==> src/rtl/fetch_pc_gen_if.sv <==
// Icache request channel between the fetch PC generator and the icache.
// Handshake: a request transfers in every cycle where icache_req_valid and
// icache_req_ready are both high at the rising clock edge. While valid is
// high and ready is low, icache_req_pc holds stable. Only a redirect may
// change it, and a redirect drops valid in that same cycle. icache_cancel
// is a one-cycle pulse that tells the icache to drop every outstanding
// response.
interface fetch_pc_gen_if;
  logic        icache_req_valid;
  logic        icache_req_ready;
  logic [31:0] icache_req_pc;
  logic        icache_cancel;

  modport master (
    output icache_req_valid,
    output icache_req_pc,
    output icache_cancel,
    input  icache_req_ready
  );

  modport slave (
    input  icache_req_valid,
    input  icache_req_pc,
    input  icache_cancel,
    output icache_req_ready
  );
endinterface

==> src/rtl/fetch_pc_gen.sv <==
// Fetch-address generator. It holds the fetch-group PC and picks the next
// PC by fixed priority (wb > ex > id > accepted advance > hold). It issues
// requests to the icache and supports a HALT state that only a writeback
// redirect can leave. It also keeps saturating branch statistics.
module fetch_pc_gen #(
  parameter logic [31:0] RESET_PC    = 32'h1C00_0000,
  parameter int          FETCH_WIDTH = 2,
  parameter int          CNT_W       = 32
) (
  input  logic                aclk,
  input  logic                areset,
  input  logic                wb_redirect_valid,
  input  logic [31:0]         wb_redirect_pc,
  input  logic                ex_redirect_valid,
  input  logic [31:0]         ex_redirect_pc,
  input  logic                id_redirect_valid,
  input  logic [31:0]         id_redirect_pc,
  input  logic                bp_taken,
  input  logic [31:0]         bp_target,
  input  logic                stall_in,
  input  logic                halt_in,
  fetch_pc_gen_if.master      icache,
  output logic [31:0]         fetch_pc,
  input  logic                br_resolved,
  input  logic                br_mispredict,
  input  logic                stats_clear,
  output logic [CNT_W-1:0]    branch_count,
  output logic [CNT_W-1:0]    hit_count,
  output logic [1:0]          dbg_state_o
);

  localparam logic [31:0] GROUP_BYTES = 32'(FETCH_WIDTH * 4);
  localparam logic [31:0] GROUP_MASK  = GROUP_BYTES - 32'd1;

  typedef enum logic [1:0] {
    BOOT  = 2'd0,
    FETCH = 2'd1,
    HALT  = 2'd2
  } state_t;

  state_t           state_q;
  logic [31:0]      fetch_pc_q, fetch_pc_d;
  logic [CNT_W-1:0] branch_cnt_q, hit_cnt_q;

  logic ex_take, id_take, any_redirect, req_valid, handshake;
  logic [31:0] seq_pc;

  // In HALT only writeback may redirect; ex/id corrections refer to
  // instructions that no longer matter.
  always_comb begin
    ex_take      = ex_redirect_valid && (state_q != HALT);
    id_take      = id_redirect_valid && (state_q != HALT);
    any_redirect = wb_redirect_valid || ex_take || id_take;
    req_valid    = (state_q == FETCH) && !stall_in && !any_redirect;
    handshake    = req_valid && icache.icache_req_ready;
    // Sequential advance realigns to the group boundary; wraps mod 2^32.
    seq_pc       = (fetch_pc_q & ~GROUP_MASK) + GROUP_BYTES;
  end

  // Next-PC selection by fixed priority.
  always_comb begin
    fetch_pc_d = fetch_pc_q;
    if (wb_redirect_valid)  fetch_pc_d = wb_redirect_pc;
    else if (ex_take)       fetch_pc_d = ex_redirect_pc;
    else if (id_take)       fetch_pc_d = id_redirect_pc;
    else if (handshake)     fetch_pc_d = bp_taken ? bp_target : seq_pc;
  end

  // Control FSM and the fetch PC register.
  always_ff @(posedge aclk or posedge areset) begin
    if (areset) begin
      state_q    <= BOOT;
      fetch_pc_q <= RESET_PC;
    end else begin
      fetch_pc_q <= fetch_pc_d;
      case (state_q)
        BOOT:    state_q <= FETCH;
        FETCH:   if (halt_in && !wb_redirect_valid) state_q <= HALT;
        HALT:    if (wb_redirect_valid) state_q <= FETCH;
        default: state_q <= BOOT;
      endcase
    end
  end

  // Saturating branch statistics; clear takes precedence over counting.
  always_ff @(posedge aclk or posedge areset) begin
    if (areset) begin
      branch_cnt_q <= '0;
      hit_cnt_q    <= '0;
    end else if (stats_clear) begin
      branch_cnt_q <= '0;
      hit_cnt_q    <= '0;
    end else if (br_resolved) begin
      if (branch_cnt_q != '1) branch_cnt_q <= branch_cnt_q + 1'b1;
      if (!br_mispredict && (hit_cnt_q != '1)) hit_cnt_q <= hit_cnt_q + 1'b1;
    end
  end

  assign icache.icache_req_valid = req_valid;
  assign icache.icache_req_pc    = fetch_pc_q;
  assign icache.icache_cancel    = any_redirect;
  assign fetch_pc                = fetch_pc_q;
  assign branch_count            = branch_cnt_q;
  assign hit_count               = hit_cnt_q;
  assign dbg_state_o             = state_q;

endmodule

==> src/flat_wrapper.sv <==
// flat-port wrapper written by rule: the top's interface ports become plain ports
module fetch_pc_gen_flat 
#(
  parameter logic [31:0] RESET_PC    = 32'h1C00_0000,
  parameter int          FETCH_WIDTH = 2,
  parameter int          CNT_W       = 32
)
  (aclk, areset, wb_redirect_valid, wb_redirect_pc, ex_redirect_valid, ex_redirect_pc, id_redirect_valid, id_redirect_pc, bp_taken, bp_target, stall_in, halt_in, fetch_pc, br_resolved, br_mispredict, stats_clear, branch_count, hit_count, dbg_state_o, icache_icache_req_valid, icache_icache_req_pc, icache_icache_cancel, icache_icache_req_ready);
  fetch_pc_gen_if icache_i ();
  input  logic aclk;
  input  logic areset;
  input  logic wb_redirect_valid;
  input  logic [31:0] wb_redirect_pc;
  input  logic ex_redirect_valid;
  input  logic [31:0] ex_redirect_pc;
  input  logic id_redirect_valid;
  input  logic [31:0] id_redirect_pc;
  input  logic bp_taken;
  input  logic [31:0] bp_target;
  input  logic stall_in;
  input  logic halt_in;
  output logic [31:0] fetch_pc;
  input  logic br_resolved;
  input  logic br_mispredict;
  input  logic stats_clear;
  output logic [CNT_W-1:0] branch_count;
  output logic [CNT_W-1:0] hit_count;
  output logic [1:0] dbg_state_o;
  output wire logic [$bits(icache_i.icache_req_valid)-1:0] icache_icache_req_valid;
  output wire logic [$bits(icache_i.icache_req_pc)-1:0] icache_icache_req_pc;
  output wire logic [$bits(icache_i.icache_cancel)-1:0] icache_icache_cancel;
  input wire logic [$bits(icache_i.icache_req_ready)-1:0] icache_icache_req_ready;
  assign icache_icache_req_valid = icache_i.icache_req_valid;
  assign icache_icache_req_pc = icache_i.icache_req_pc;
  assign icache_icache_cancel = icache_i.icache_cancel;
  assign icache_i.icache_req_ready = icache_icache_req_ready;
  fetch_pc_gen #(.RESET_PC(RESET_PC), .FETCH_WIDTH(FETCH_WIDTH), .CNT_W(CNT_W)) u_core (.aclk(aclk), .areset(areset), .wb_redirect_valid(wb_redirect_valid), .wb_redirect_pc(wb_redirect_pc), .ex_redirect_valid(ex_redirect_valid), .ex_redirect_pc(ex_redirect_pc), .id_redirect_valid(id_redirect_valid), .id_redirect_pc(id_redirect_pc), .bp_taken(bp_taken), .bp_target(bp_target), .stall_in(stall_in), .halt_in(halt_in), .icache(icache_i), .fetch_pc(fetch_pc), .br_resolved(br_resolved), .br_mispredict(br_mispredict), .stats_clear(stats_clear), .branch_count(branch_count), .hit_count(hit_count), .dbg_state_o(dbg_state_o));
endmodule
==> config.mk <==
export PLATFORM = ihp-sg13g2
export DESIGN_NAME = fetch_pc_gen_flat
export DESIGN_NICKNAME = d
export VERILOG_FILES = /design/src/rtl/fetch_pc_gen_if.sv /design/src/rtl/fetch_pc_gen.sv /design/src/flat_wrapper.sv
export SDC_FILE = /design/constraint.sdc
export NUM_CORES = 1
export LEC_CHECK = 0
export ABC_AREA = 1
export BUFFER_PORTS_ARGS = -buffer_cell sg13g2_buf_2
export CAP_MARGIN = 20
export CORE_MARGIN = 20
export CORE_UTILIZATION = 46
export DETAILED_ROUTE_END_ITERATION = 6
export PLACE_DENSITY_LB_ADDON = 0.3
export SKIP_CTS_REPAIR_TIMING = 1
export SLEW_MARGIN = 30
export SYNTH_ARGS = -nofsm -noshare
export SYNTH_HDL_FRONTEND = slang
export SYNTH_SLANG_ARGS = --single-unit
export TNS_END_PERCENT = 100
==> constraint.sdc <==
create_clock -name aclk -period 7.18 [get_ports aclk]
set_input_delay 0.718 -clock aclk [delete_from_list [all_inputs] [get_ports aclk]]
set_output_delay 0.718 -clock aclk [all_outputs]
set_load 0.005 [all_outputs]
==> tab_implementation.tex, run 1 <==
\begin{tabular}{lr}
\hline
Metric & Value \\
\hline
\multicolumn{2}{l}{\textbf{Run status}} \\
Result of the run & finished, violations left \\
Violations in the final reports & max-fanout violations \\
\multicolumn{2}{l}{\textbf{Final layout}} \\
Final Net Count & about 1300 \\
Most common library cell in the layout ignoring fill and taps & sg13g2\_buf\_2 \\
Ratio of cells with drive above 1 in the final layout & 0.257 \\
Final cell count without fillers & 1170 \\
Final Core Density & 0.613 \\
Area Overhead vs Synth & 27.8\% \\
Most used cells in the layout excluding fill and tap cells & sg13g2\_buf\_2, sg13g2\_nand2\_1, sg13g2\_inv\_1, sg13g2\_dfrbpq\_1, sg13g2\_o21ai\_1 \\
Antenna Cells & 0 \\
\multicolumn{2}{l}{\textbf{Worst setup path}} \\
Max Fanout on Critical Path & 8 \\
Source of the critical timing path & u\_core.hit\_count[0]\$\_DFFE\_PP0P\_ \\
Worst reg2reg path depth & 19 \\
Setup crit start kind & flop \\
Critical path capture point & u\_core.hit\_count[8]\$\_DFFE\_PP0P\_ \\
Reg2reg end & u\_core.hit\_count[8]\$\_DFFE\_PP0P\_ \\
R2R Path Start & u\_core.hit\_count[0]\$\_DFFE\_PP0P\_ \\
Arrival @ worst endpoint & 3.62 ns \\
Startpoint-to-endpoint class of the critical path & reg -> reg \\
Critical path endpoint category & flop \\
Slack of the worst reg-to-reg path & 3.73 ns \\
Required time worst endpoint & 7.35 ns \\
\multicolumn{2}{l}{\textbf{Pwr}} \\
Logic pwr share & 0.196 \\
P per Cell Area & 116 mW/mm2 \\
Power consumption & 1690 uW \\
Largest vdd supply drop & around 4.2 mV \\
Switching share of power & 0.235 \\
Switching power & 398 uW \\
Clock network power share & 0.302 \\
Internal Power & between 1000 and 1500 uW \\
Static leakage & 0.647 uW \\
Sequential group share of total power & 0.502 \\
\multicolumn{2}{l}{\textbf{Routing}} \\
Metal4 wire length & approximately 420 um \\
Post-detailed-route count of antenna-violating nets & 0 \\
Metal2 Routed Length & 15000 um \\
Via count & 6774 \\
Total length of routed wires & around 31000 um \\
Sum of Metal3 wire segment lengths after detailed routing & 15200 um \\
Drc violations & 0 \\
Drt via density & slightly below 6 \\
Routed wirelength normalized by instance count & 26.2 um \\
Number of detailed-route iterations in the first pass & 6 \\
Highest metal layer with signal wires & Metal4 \\
DR iter-0 viols & about 330 \\
\multicolumn{2}{l}{\textbf{Floorplan}} \\
Well Taps & 0 \\
Horizontal die dimension & 198 um \\
Initial core utilization & 0.480 \\
Core footprint & 0.0238 mm2 \\
Chip Height & 198 um \\
Number of I/O pins & $\sim$270 \\
Total Die Area & about 0.04 mm2 \\
Number of rows created at floorplan & 40 \\
\multicolumn{2}{l}{\textbf{Flow run}} \\
MaxCap Viol Count & 0 \\
\multicolumn{2}{l}{\textbf{STA}} \\
Max\_slew headroom & 0.874 \\
Maximum operating frequency & 290 MHz \\
Max-fanout violation count & 1 \\
RSZ-0062 raised after global routing & false \\
Final hold violations & 0 \\
Final count of negative-setup-slack endpoints & 0 \\
Final Cycle Share & 0.480 \\
Number of slew-limit violations in the final report & 0 \\
Tightest Pin Transition & 0.315 ns \\
Final critical path time including I/O delays and setup & 3.45 ns \\
Clock Skew & 0.00364 ns \\
Worst setup slack after layout & around 3.7 ns \\
Final sum of negative setup slack & 0 ns \\
\multicolumn{2}{l}{\textbf{GRT}} \\
All-layer global routing usage & 0.102 \\
Wire length of the first global-routing pass & 46300 um \\
Maximum number of pins on one net before global-route repair & 17 \\
Total grt overflow & 0 \\
Initial antenna violation count & 0 \\
Number of global-route vias before repair & 6837 \\
\multicolumn{2}{l}{\textbf{Synthesis}} \\
Net Count, Synth & 1014 \\
Number of synthesized register bits & 98 \\
Warnings from Yosys & 1 \\
Post-Syn Area per Cell & approximately 13 um2 \\
Summed instance area of the synthesized netlist & 0.0114 mm2 \\
Top-area cell type share of the netlist area & 0.420 \\
Register area share after synthesis & 0.420 \\
Dominant cell type by area after synthesis & sg13g2\_dfrbpq\_1 \\
Gate count after technology mapping & about 900 \\
Count of cell types in the netlist & 27 \\
Top post-synthesis cells by area & sg13g2\_dfrbpq\_1, sg13g2\_nand2\_1, sg13g2\_o21ai\_1 \\
\multicolumn{2}{l}{\textbf{Clock tree}} \\
Clock root buffer & sg13g2\_buf\_8 \\
Clock-pin slew on the worst setup and hold paths & 0.03 ns \\
TritonCTS clock tree & done \\
CTS Buf Count & 17 \\
Sink count of the clock tree & just under 100 \\
H-tree levels & 4 \\
Clock insertion delay at the later pin of the skew report & roughly 0.29 ns \\
Clock buffer depth & 2 \\
\multicolumn{2}{l}{\textbf{Place}} \\
Half-perimeter wire length after placement & 25200 um \\
Cell count after placement & 1139 \\
I/O Buffers & around 270 \\
GP Congestion & 0.667 \\
Post-Place Setup Slack & a little under 4 ns \\
\multicolumn{2}{l}{\textbf{Worst hold path}} \\
Min-Delay Path Class & reg -> reg \\
\hline
\end{tabular}
## sequential cells by signal, summed over array words and instances (netlist names)
signal and cells:
u_core.hit_count 32, u_core.dbg_state_o 2, u_core.fetch_pc 32, u_core.branch_count 32
## kinds of logic after synthesis
logic type      synth area share
xor+xnor                 0.00889
compound gates             0.170
simple gates               0.302
buf+inv                   0.0988
flops                      0.420
## worst min-delay path by stage
stage          cells after the start                                   to                                 from
2_1_floorplan                      1    u_core.dbg_state_o[0]$_DFFE_PP0P_    u_core.dbg_state_o[0]$_DFFE_PP0P_
3_3_place_gp                       2  u_core.branch_count[13]$_DFFE_PP0P_  u_core.branch_count[13]$_DFFE_PP0P_
3_5_place_dp                       1    u_core.dbg_state_o[0]$_DFFE_PP0P_    u_core.dbg_state_o[0]$_DFFE_PP0P_
4_1_cts                            1    u_core.dbg_state_o[0]$_DFFE_PP0P_    u_core.dbg_state_o[0]$_DFFE_PP0P_
5_1_grt                            1    u_core.dbg_state_o[0]$_DFFE_PP0P_    u_core.dbg_state_o[0]$_DFFE_PP0P_
6_report                           1    u_core.dbg_state_o[0]$_DFFE_PP0P_    u_core.dbg_state_o[0]$_DFFE_PP0P_
## synthesized netlist by cell type
cell	instances
sg13g2_nand3b_1	1
sg13g2_inv_1	88
sg13g2_a221oi_1	31
sg13g2_buf_2	3
sg13g2_and3_1	1
sg13g2_nor2_1	81
sg13g2_buf_4	1
sg13g2_nand2b_1	13
sg13g2_dfrbpq_1	98
sg13g2_nor3_2	7
sg13g2_nor2_2	1
sg13g2_nand3_1	64
sg13g2_buf_8	3
sg13g2_nand2_2	5
sg13g2_nor3_1	51
sg13g2_a22oi_1	6
sg13g2_nand2_1	155
sg13g2_a21o_1	28
sg13g2_and2_1	1
sg13g2_xor2_1	2
sg13g2_nor4_1	2
sg13g2_xnor2_1	5
sg13g2_nand4_1	14
sg13g2_a21oi_1	32
sg13g2_nor2b_1	21
sg13g2_o21ai_1	86
sg13g2_buf_1	74
## metrics by stage
step	hold WS, ns	cell area (um2)
finish	0.297	14600
global route	0.313	14600
floorplan	0.279	11400
global placement	0.288	13800
detailed placement	0.292	13800
CTS	0.297	14600
## final cells by class
cell class              count  area (um2)
repair buffers            346        3000
fillers                  1352        9200
clock buffers              17         749
multi-input cells         607        5500
clock inverters            14        76.2
inverters                  88         479
flip-flops and latches     98        4800
## worst max-delay path, cell delays in order, from the launching register on
cell and delay, ns:
sg13g2_dfrbpq_1 0.22, sg13g2_nand2_2 0.09, sg13g2_nor3_2 0.13, sg13g2_nand4_1 0.20, sg13g2_nor3_2 0.17, sg13g2_nand4_1 0.22
sg13g2_nor3_2 0.19, sg13g2_nand4_1 0.26, sg13g2_nor3_2 0.17, sg13g2_nand4_1 0.21, sg13g2_nor3_2 0.16, sg13g2_nand4_1 0.26
sg13g2_nor3_2 0.16, sg13g2_nand3_1 0.22, sg13g2_nand2_2 0.11, sg13g2_nand2_2 0.12, sg13g2_buf_1 0.15, sg13g2_buf_1 0.16
sg13g2_nand2_1 0.06, sg13g2_nand2_1 0.06
## layer usage
metal | up-vias | GRT usage
Metal4 | 0 | 0.000228
Metal3 | 104 | 0.182
Metal2 | 3115 | 0.232
Metal5 | - | 0
Metal1 | 3555 | -
## power by group through the flow
| stage | Clock, uW | Sequential [uW] | Combinational, uW |
|---|---|---|---|
| after floorplan | 0 | 845 | 190 |
| after global placement | 0 | 855 | 329 |
| after detailed placement | 0 | 855 | 333 |
| after CTS | 520 | 850 | 332 |
| after global routing | 537 | 856 | 369 |
| final | 512 | 849 | 332 |
No activity file was read; power rests on OpenSTA's default activity.
==> run 2, diff against run 1 <==
==> constraint.sdc (replaced) <==
create_clock -name aclk -period 2.85 [get_ports aclk]
set_input_delay 0.285 -clock aclk [delete_from_list [all_inputs] [get_ports aclk]]
set_output_delay 0.285 -clock aclk [all_outputs]
set_load 0.005 [all_outputs]
==> run 2 against run 1 <==
Against the previous run:
- the flow still finishes with violations (max-fanout violations)
- critical path depth stayed put
- via count grew 3.0%
- final area increased by 4.4%
- first-iteration DRC count is 11% higher
- largest cell class unchanged
- highest routed layer is now Metal5
==> tab_implementation.tex, run 2 (synthesized netlist as in run 1, its figures left out) <==
\begin{tabular}{lr}
\hline
Metric & Value \\
\hline
\multicolumn{2}{l}{\textbf{Floorplan}} \\
Horizontal die dimension & 198 um \\
Total Die Area & 0.0390 mm2 \\
Core footprint & around 0.024 mm2 \\
Initial core utilization & 0.480 \\
Number of rows created at floorplan & 40 \\
Number of I/O pins & $\sim$270 \\
Chip Height & 198 um \\
Well Taps & 0 \\
\multicolumn{2}{l}{\textbf{Run status}} \\
Result of the run & finished, violations left \\
Violations in the final reports & max-fanout violations \\
\multicolumn{2}{l}{\textbf{STA}} \\
Final count of negative-setup-slack endpoints & 0 \\
Worst setup slack after layout & 0.0341 ns \\
Clock Skew & 0.0179 ns \\
Final critical path time including I/O delays and setup & 2.82 ns \\
RSZ-0062 raised after global routing & true \\
Tightest Pin Transition & 0.353 ns \\
Final Cycle Share & 0.988 \\
Maximum operating frequency & 355 MHz \\
Number of slew-limit violations in the final report & 0 \\
Final hold violations & 0 \\
Max\_slew headroom & 0.859 \\
Max-fanout violation count & 1 \\
\multicolumn{2}{l}{\textbf{Final layout}} \\
Final cell count without fillers & 1224 \\
Number of inserted filler cells in the final layout & 1294 \\
Ratio of cells with drive above 1 in the final layout & 0.281 \\
Area Overhead vs Synth & 33.4\% \\
Post-route design area & 0.0152 mm2 \\
Antenna Cells & 0 \\
Most used cells in the layout excluding fill and tap cells & sg13g2\_buf\_2, sg13g2\_nand2\_1, sg13g2\_buf\_1, sg13g2\_inv\_1, sg13g2\_dfrbpq\_1 \\
Final Net Count & between 1000 and 1500 \\
Most common library cell in the layout ignoring fill and taps & sg13g2\_buf\_2 \\
\multicolumn{2}{l}{\textbf{Flow run}} \\
MaxCap Viol Count & 0 \\
\multicolumn{2}{l}{\textbf{Clock tree}} \\
CTS Buf Count & 17 \\
TritonCTS clock tree & done \\
Clock-pin slew on the worst setup and hold paths & 0.03 ns \\
Clock buffer depth & 2 \\
Sink count of the clock tree & 98 \\
H-tree levels & 4 \\
Clock root buffer & sg13g2\_buf\_8 \\
Clock insertion delay at the later pin of the skew report & 0.31 ns \\
\multicolumn{2}{l}{\textbf{Worst setup path}} \\
Crit-path max cell delay & 0.21 ns \\
Critical path endpoint category & flop \\
Max Fanout on Critical Path & 6 \\
Most frequent cell on the critical path & sg13g2\_nor3\_2 \\
Required time worst endpoint & 3.04 ns \\
Library cell contributing the largest single delay on the critical path & sg13g2\_nor3\_2 \\
CP Cell Sequence & nand2\_2, nor3\_2, nand4\_1, nor3\_2, nand4\_1, nor3\_2, nand4\_1, nor3\_2, nand4\_1, nor3\_2, nand4\_1, nor3\_2, nand3\_1, nand2\_2, nand2\_2, buf\_4, buf\_8, nand2\_2, nand2\_1 \\
Startpoint-to-endpoint class of the critical path & reg -> reg \\
Setup crit start kind & flop \\
Arrival @ worst endpoint & between 3 and 4 ns \\
\multicolumn{2}{l}{\textbf{Routing}} \\
Routed wirelength normalized by instance count & 25.8 um \\
Via count & 6979 \\
Number of detailed-route iterations in the first pass & 5 \\
DR iter-0 viols & 367 \\
Sum of Metal3 wire segment lengths after detailed routing & 15400 um \\
Post-detailed-route count of antenna-violating nets & 0 \\
Metal2 Routed Length & 15400 um \\
Metal4 wire length & approximately 770 um \\
Total length of routed wires & 31600 um \\
Drc violations & 0 \\
Drt via density & 5.70 \\
Highest metal layer with signal wires & Metal5 \\
\multicolumn{2}{l}{\textbf{Pwr}} \\
P per Cell Area & 283 mW/mm2 \\
Largest vdd supply drop & about 8.0 mV \\
Power consumption & 4310 uW \\
Static leakage & 0.622 uW \\
\multicolumn{2}{l}{\textbf{Place}} \\
GP Congestion & 0.660 \\
I/O Buffers & around 270 \\
Half-perimeter wire length after placement & about 26000 um \\
Cell count after placement & approximately 1200 \\
Cell Area, Placed & approximately 0.014 mm2 \\
Post-Place Setup Slack & 0.00717 ns \\
\multicolumn{2}{l}{\textbf{Worst hold path}} \\
Min-Delay Path Class & in -> reg \\
\multicolumn{2}{l}{\textbf{GRT}} \\
Total grt overflow & 0 \\
Initial antenna violation count & 0 \\
Wire length of the first global-routing pass & about 47000 um \\
Number of global-route vias before repair & 6926 \\
Maximum number of pins on one net before global-route repair & 17 \\
All-layer global routing usage & 0.105 \\
\hline
\end{tabular}
[run 2: cell count changes in the layout (fill, tap and decap cells not counted), sizes merged]
cell | previous run | this run
buf | 363 | 417
[run 2: final cells by class]
| class | instances | area (um2) | area share |
|---|---|---|---|
| clock buffer | 17 | 749 | 0.0491 |
| timing repair buffer | 400 | 3550 | 0.233 |
| inverter | 88 | 481 | 0.0315 |
| multi-input combinational | 607 | 5580 | 0.366 |
| sequential | 98 | 4810 | 0.315 |
| clock inverter | 14 | 76.2 | 0.00500 |
[run 2: per-layer routing]
metal	GRT usage	up-vias
Metal1	-	3682
Metal4	0	2
Metal5	0	-
Metal2	0.243	3117
Metal3	0.183	178
[run 2: power by group]
part           total, uW  internal, uW  switching, uW
registers           2140          2040           96.3
clock network       1290           855            431
logic                884           388            497
total               4310          3280           1020
[run 2: critical path: cells and delay by family (launching register included)]
kind / cells / cell delay [ns]
flip-flops: 1 / 0.20
buffers and inverters: 2 / 0.19
AND/OR/NAND/NOR: 17 / 2.31
[run 2: path summary, 6_finish.rpt]
kind	slack, ns	endpoint	depth (start not counted)	start
hold / removal	0.20	u_core.branch_count[31]$_DFFE_PP0P_	3	br_resolved
min in group asynchronous	0.30	u_core.hit_count[18]$_DFFE_PP0P_	2	areset
setup / recovery	0.03	u_core.hit_count[16]$_DFFE_PP0P_	19	u_core.hit_count[1]$_DFFE_PP0P_
max in group asynchronous	1.73	u_core.fetch_pc[8]$_DFFE_PP0P_	5	areset
setup reg to reg	0.03	u_core.hit_count[16]$_DFFE_PP0P_	19	u_core.hit_count[1]$_DFFE_PP0P_
hold reg to reg	0.30	u_core.branch_count[13]$_DFFE_PP0P_	2	u_core.branch_count[13]$_DFFE_PP0P_
[run 2: per-stage QoR]
| step | util | TNS [ns] | hold WS (ns) |
|---|---|---|---|
| after floorplan | - | 0 | 0.279 |
| after global placement | 0.588 | 0 | 0.291 |
| after detailed placement | 0.588 | 0 | 0.297 |
| after CTS | 0.622 | -0.246 | 0.179 |
| after global routing | 0.640 | -5.88 | 0.174 |
| final | 0.640 | 0 | 0.201 |
==> run 3, diff against run 2 <==
==> constraint.sdc (replaced) <==
create_clock -name aclk -period 2.85 [get_ports aclk]
set_input_delay 0.4275 -clock aclk [delete_from_list [all_inputs] [get_ports aclk]]
set_output_delay 0.4275 -clock aclk [all_outputs]
set_load 0.005 [all_outputs]
==> run 3 against run 2 <==
Against the previous run:
- the run still ends with max-fanout violations unresolved
- clock-buffer cell count did not move
- total power fell by 0.52%
- wire length fell by 1.2%
- hold slack improved by 0.095 ns
- flip-flop and latch count did not move
- via count fell by 2.2%
- non-clock buffer count fell by 15
- largest cell class unchanged
==> tab_implementation.tex, run 3 (synthesized netlist as in run 1, its figures left out) <==
\begin{tabular}{lr}
\hline
Metric & Value \\
\hline
\multicolumn{2}{l}{\textbf{Run status}} \\
Result of the run & finished, violations left \\
Violations in the final reports & max-fanout violations \\
\multicolumn{2}{l}{\textbf{Final layout}} \\
Antenna Cells & 0 \\
Final Net Count & around 1300 \\
Area Overhead vs Synth & 31.7\% \\
Ratio of cells with drive above 1 in the final layout & 0.277 \\
Number of inserted filler cells in the final layout & 1308 \\
Post-route design area & 0.0151 mm2 \\
Most common library cell in the layout ignoring fill and taps & sg13g2\_buf\_2 \\
Most used cells in the layout excluding fill and tap cells & sg13g2\_buf\_2, sg13g2\_nand2\_1, sg13g2\_inv\_1, sg13g2\_buf\_1, sg13g2\_dfrbpq\_1 \\
\multicolumn{2}{l}{\textbf{Worst setup path}} \\
Worst reg2reg path depth & 26 \\
Arrival @ worst endpoint & 2.80 ns \\
Slack of the worst reg-to-reg path & 0.23 ns \\
R2R Path Start & u\_core.branch\_count[1]\$\_DFFE\_PP0P\_ \\
Reg2reg end & u\_core.branch\_count[20]\$\_DFFE\_PP0P\_ \\
Critical path endpoint category & flop \\
Required time worst endpoint & 3.03 ns \\
Startpoint-to-endpoint class of the critical path & reg -> reg \\
Max Fanout on Critical Path & 8 \\
Setup crit start kind & flop \\
\multicolumn{2}{l}{\textbf{STA}} \\
Tightest Pin Transition & 0.323 ns \\
Final critical path time including I/O delays and setup & 2.62 ns \\
Clock Skew & 0.00961 ns \\
Maximum operating frequency & 381 MHz \\
Number of slew-limit violations in the final report & 0 \\
Final hold violations & 0 \\
Final count of negative-setup-slack endpoints & 0 \\
Final sum of negative setup slack & 0 ns \\
Max-fanout violation count & 1 \\
Max\_slew headroom & 0.871 \\
RSZ-0062 raised after global routing & true \\
Final Cycle Share & 0.920 \\
\multicolumn{2}{l}{\textbf{Place}} \\
Half-perimeter wire length after placement & 25600 um \\
GP Congestion & 0.657 \\
I/O Buffers & 271 \\
Cell Area, Placed & 0.0140 mm2 \\
\multicolumn{2}{l}{\textbf{Worst hold path}} \\
Sink of the worst hold path & u\_core.dbg\_state\_o[0]\$\_DFFE\_PP0P\_ \\
Hold depth & 1 \\
Min-Delay Path Class & reg -> reg \\
Worst Min Path Start & u\_core.dbg\_state\_o[0]\$\_DFFE\_PP0P\_ \\
\multicolumn{2}{l}{\textbf{Floorplan}} \\
Chip Height & 198 um \\
Well Taps & 0 \\
Core footprint & 0.0238 mm2 \\
Horizontal die dimension & 198 um \\
Number of I/O pins & 272 \\
Total Die Area & around 0.039 mm2 \\
Initial core utilization & 0.480 \\
Number of rows created at floorplan & 40 \\
\multicolumn{2}{l}{\textbf{Pwr}} \\
Static leakage & roughly 0.63 uW \\
Largest vdd supply drop & slightly below 8 mV \\
P per Cell Area & between 200 and 300 mW/mm2 \\
\multicolumn{2}{l}{\textbf{Routing}} \\
Drc violations & 0 \\
Number of detailed-route iterations in the first pass & 4 \\
Total length of routed wires & 31200 um \\
Drt via density & 5.65 \\
DR iter-0 viols & around 400 \\
Via count & 6828 \\
Post-detailed-route count of antenna-violating nets & 0 \\
Routed wirelength normalized by instance count & 25.8 um \\
\multicolumn{2}{l}{\textbf{GRT}} \\
Number of global-route vias before repair & 7012 \\
Initial antenna violation count & 0 \\
All-layer global routing usage & 0.104 \\
Total grt overflow & 0 \\
Maximum number of pins on one net before global-route repair & 17 \\
Wire length of the first global-routing pass & about 47000 um \\
\multicolumn{2}{l}{\textbf{Clock tree}} \\
Clock buffer depth & 2 \\
CTS Buf Count & 17 \\
Clock-pin slew on the worst setup and hold paths & 0.03 ns \\
Clock root buffer & sg13g2\_buf\_8 \\
H-tree levels & 4 \\
TritonCTS clock tree & done \\
Clock insertion delay at the later pin of the skew report & 0.30 ns \\
Sink count of the clock tree & around 100 \\
\multicolumn{2}{l}{\textbf{Flow run}} \\
MaxCap Viol Count & 0 \\
\hline
\end{tabular}
-- run 3: changes by cell type in the layout (fill, tap and decap cells not counted), moves of 3 or more --
| cell | before | now |
|---|---|---|
| sg13g2_buf_8 | 7 | 4 |
| sg13g2_buf_1 | 112 | 100 |
| sg13g2_dfrbpq_1 | 93 | 96 |
| sg13g2_dfrbpq_2 | 5 | 2 |
-- run 3: report_power, final --
| group | total (uW) | internal [uW] | switching [uW] |
|---|---|---|---|
| sequential | 2140 | 2040 | 96.0 |
| clock | 1280 | 855 | 424 |
| combinational | 870 | 377 | 493 |
| total | 4290 | 3270 | 1010 |
-- run 3: worst max path at each step --
| stage | endpoint | cells past startpoint | from |
|---|---|---|---|
| floorplan | u_core.hit_count[28]$_DFFE_PP0P_ | 20 | u_core.hit_count[0]$_DFFE_PP0P_ |
| global placement | u_core.branch_count[1]$_DFFE_PP0P_ | 26 | u_core.branch_count[0]$_DFFE_PP0P_ |
| detailed placement | u_core.branch_count[20]$_DFFE_PP0P_ | 26 | u_core.branch_count[0]$_DFFE_PP0P_ |
| CTS | u_core.branch_count[2]$_DFFE_PP0P_ | 26 | u_core.branch_count[0]$_DFFE_PP0P_ |
| global route | u_core.branch_count[3]$_DFFE_PP0P_ | 26 | u_core.branch_count[1]$_DFFE_PP0P_ |
| finish | u_core.branch_count[20]$_DFFE_PP0P_ | 26 | u_core.branch_count[1]$_DFFE_PP0P_ |
-- run 3: through the flow --
stage	instances	worst slack [ns]	hold WS (ns)	util	total power [uW]
2_1_floorplan	874	0.227	0.279	-	2610
3_3_place_gp	1160	0.0953	0.289	0.587	3000
3_5_place_dp	1160	0.00423	0.290	0.587	3010
4_1_cts	1191	-0.0744	0.297	0.621	4300
5_1_grt	1209	-0.0232	0.315	0.632	4470
6_report	1209	0.227	0.296	0.632	4290
-- run 3: final cells by class --
| type | instances | area [um2] | share of cell area |
|---|---|---|---|
| clock buffers | 17 | 749 | 0.0498 |
| clock inverters | 14 | 76.2 | 0.00506 |
| inverters | 88 | 479 | 0.0318 |
| multi-input cells | 607 | 5580 | 0.370 |
| flip-flops and latches | 98 | 4800 | 0.319 |
| repair buffers | 385 | 3370 | 0.224 |
-- run 3: critical path, stage by stage, from the launching register on --
cell,delay [ns]
sg13g2_dfrbpq_1,0.21
sg13g2_nand3_1,0.13
sg13g2_nor2b_2,0.08
sg13g2_nand2_2,0.07
sg13g2_nor2b_2,0.07
sg13g2_nand2_2,0.07
sg13g2_nor2b_2,0.09
sg13g2_nand2_2,0.08
sg13g2_nor2b_2,0.08
sg13g2_nand2_2,0.07
sg13g2_nor2b_1,0.08
sg13g2_nand2_1,0.07
sg13g2_nor2b_1,0.09
sg13g2_inv_1,0.06
sg13g2_nor2_1,0.06
sg13g2_nand4_1,0.13
sg13g2_nor3_2,0.12
sg13g2_nand3_1,0.16
sg13g2_nor2_2,0.09
sg13g2_nand2b_1,0.09
sg13g2_nor2_2,0.07
sg13g2_nand2_1,0.06
sg13g2_nand2_2,0.08
sg13g2_inv_1,0.11
sg13g2_buf_2,0.15
sg13g2_a21oi_1,0.09
sg13g2_nor3_1,0.04
-- run 3: routing by layer --
metal   GRT usage  wire length (um)  vias to the layer above
Metal1          -                 -                     3653
Metal2      0.238             15300                     3050
Metal3      0.185             15300                      125
Metal4          0               577                        0
Metal5          0                 0                        -
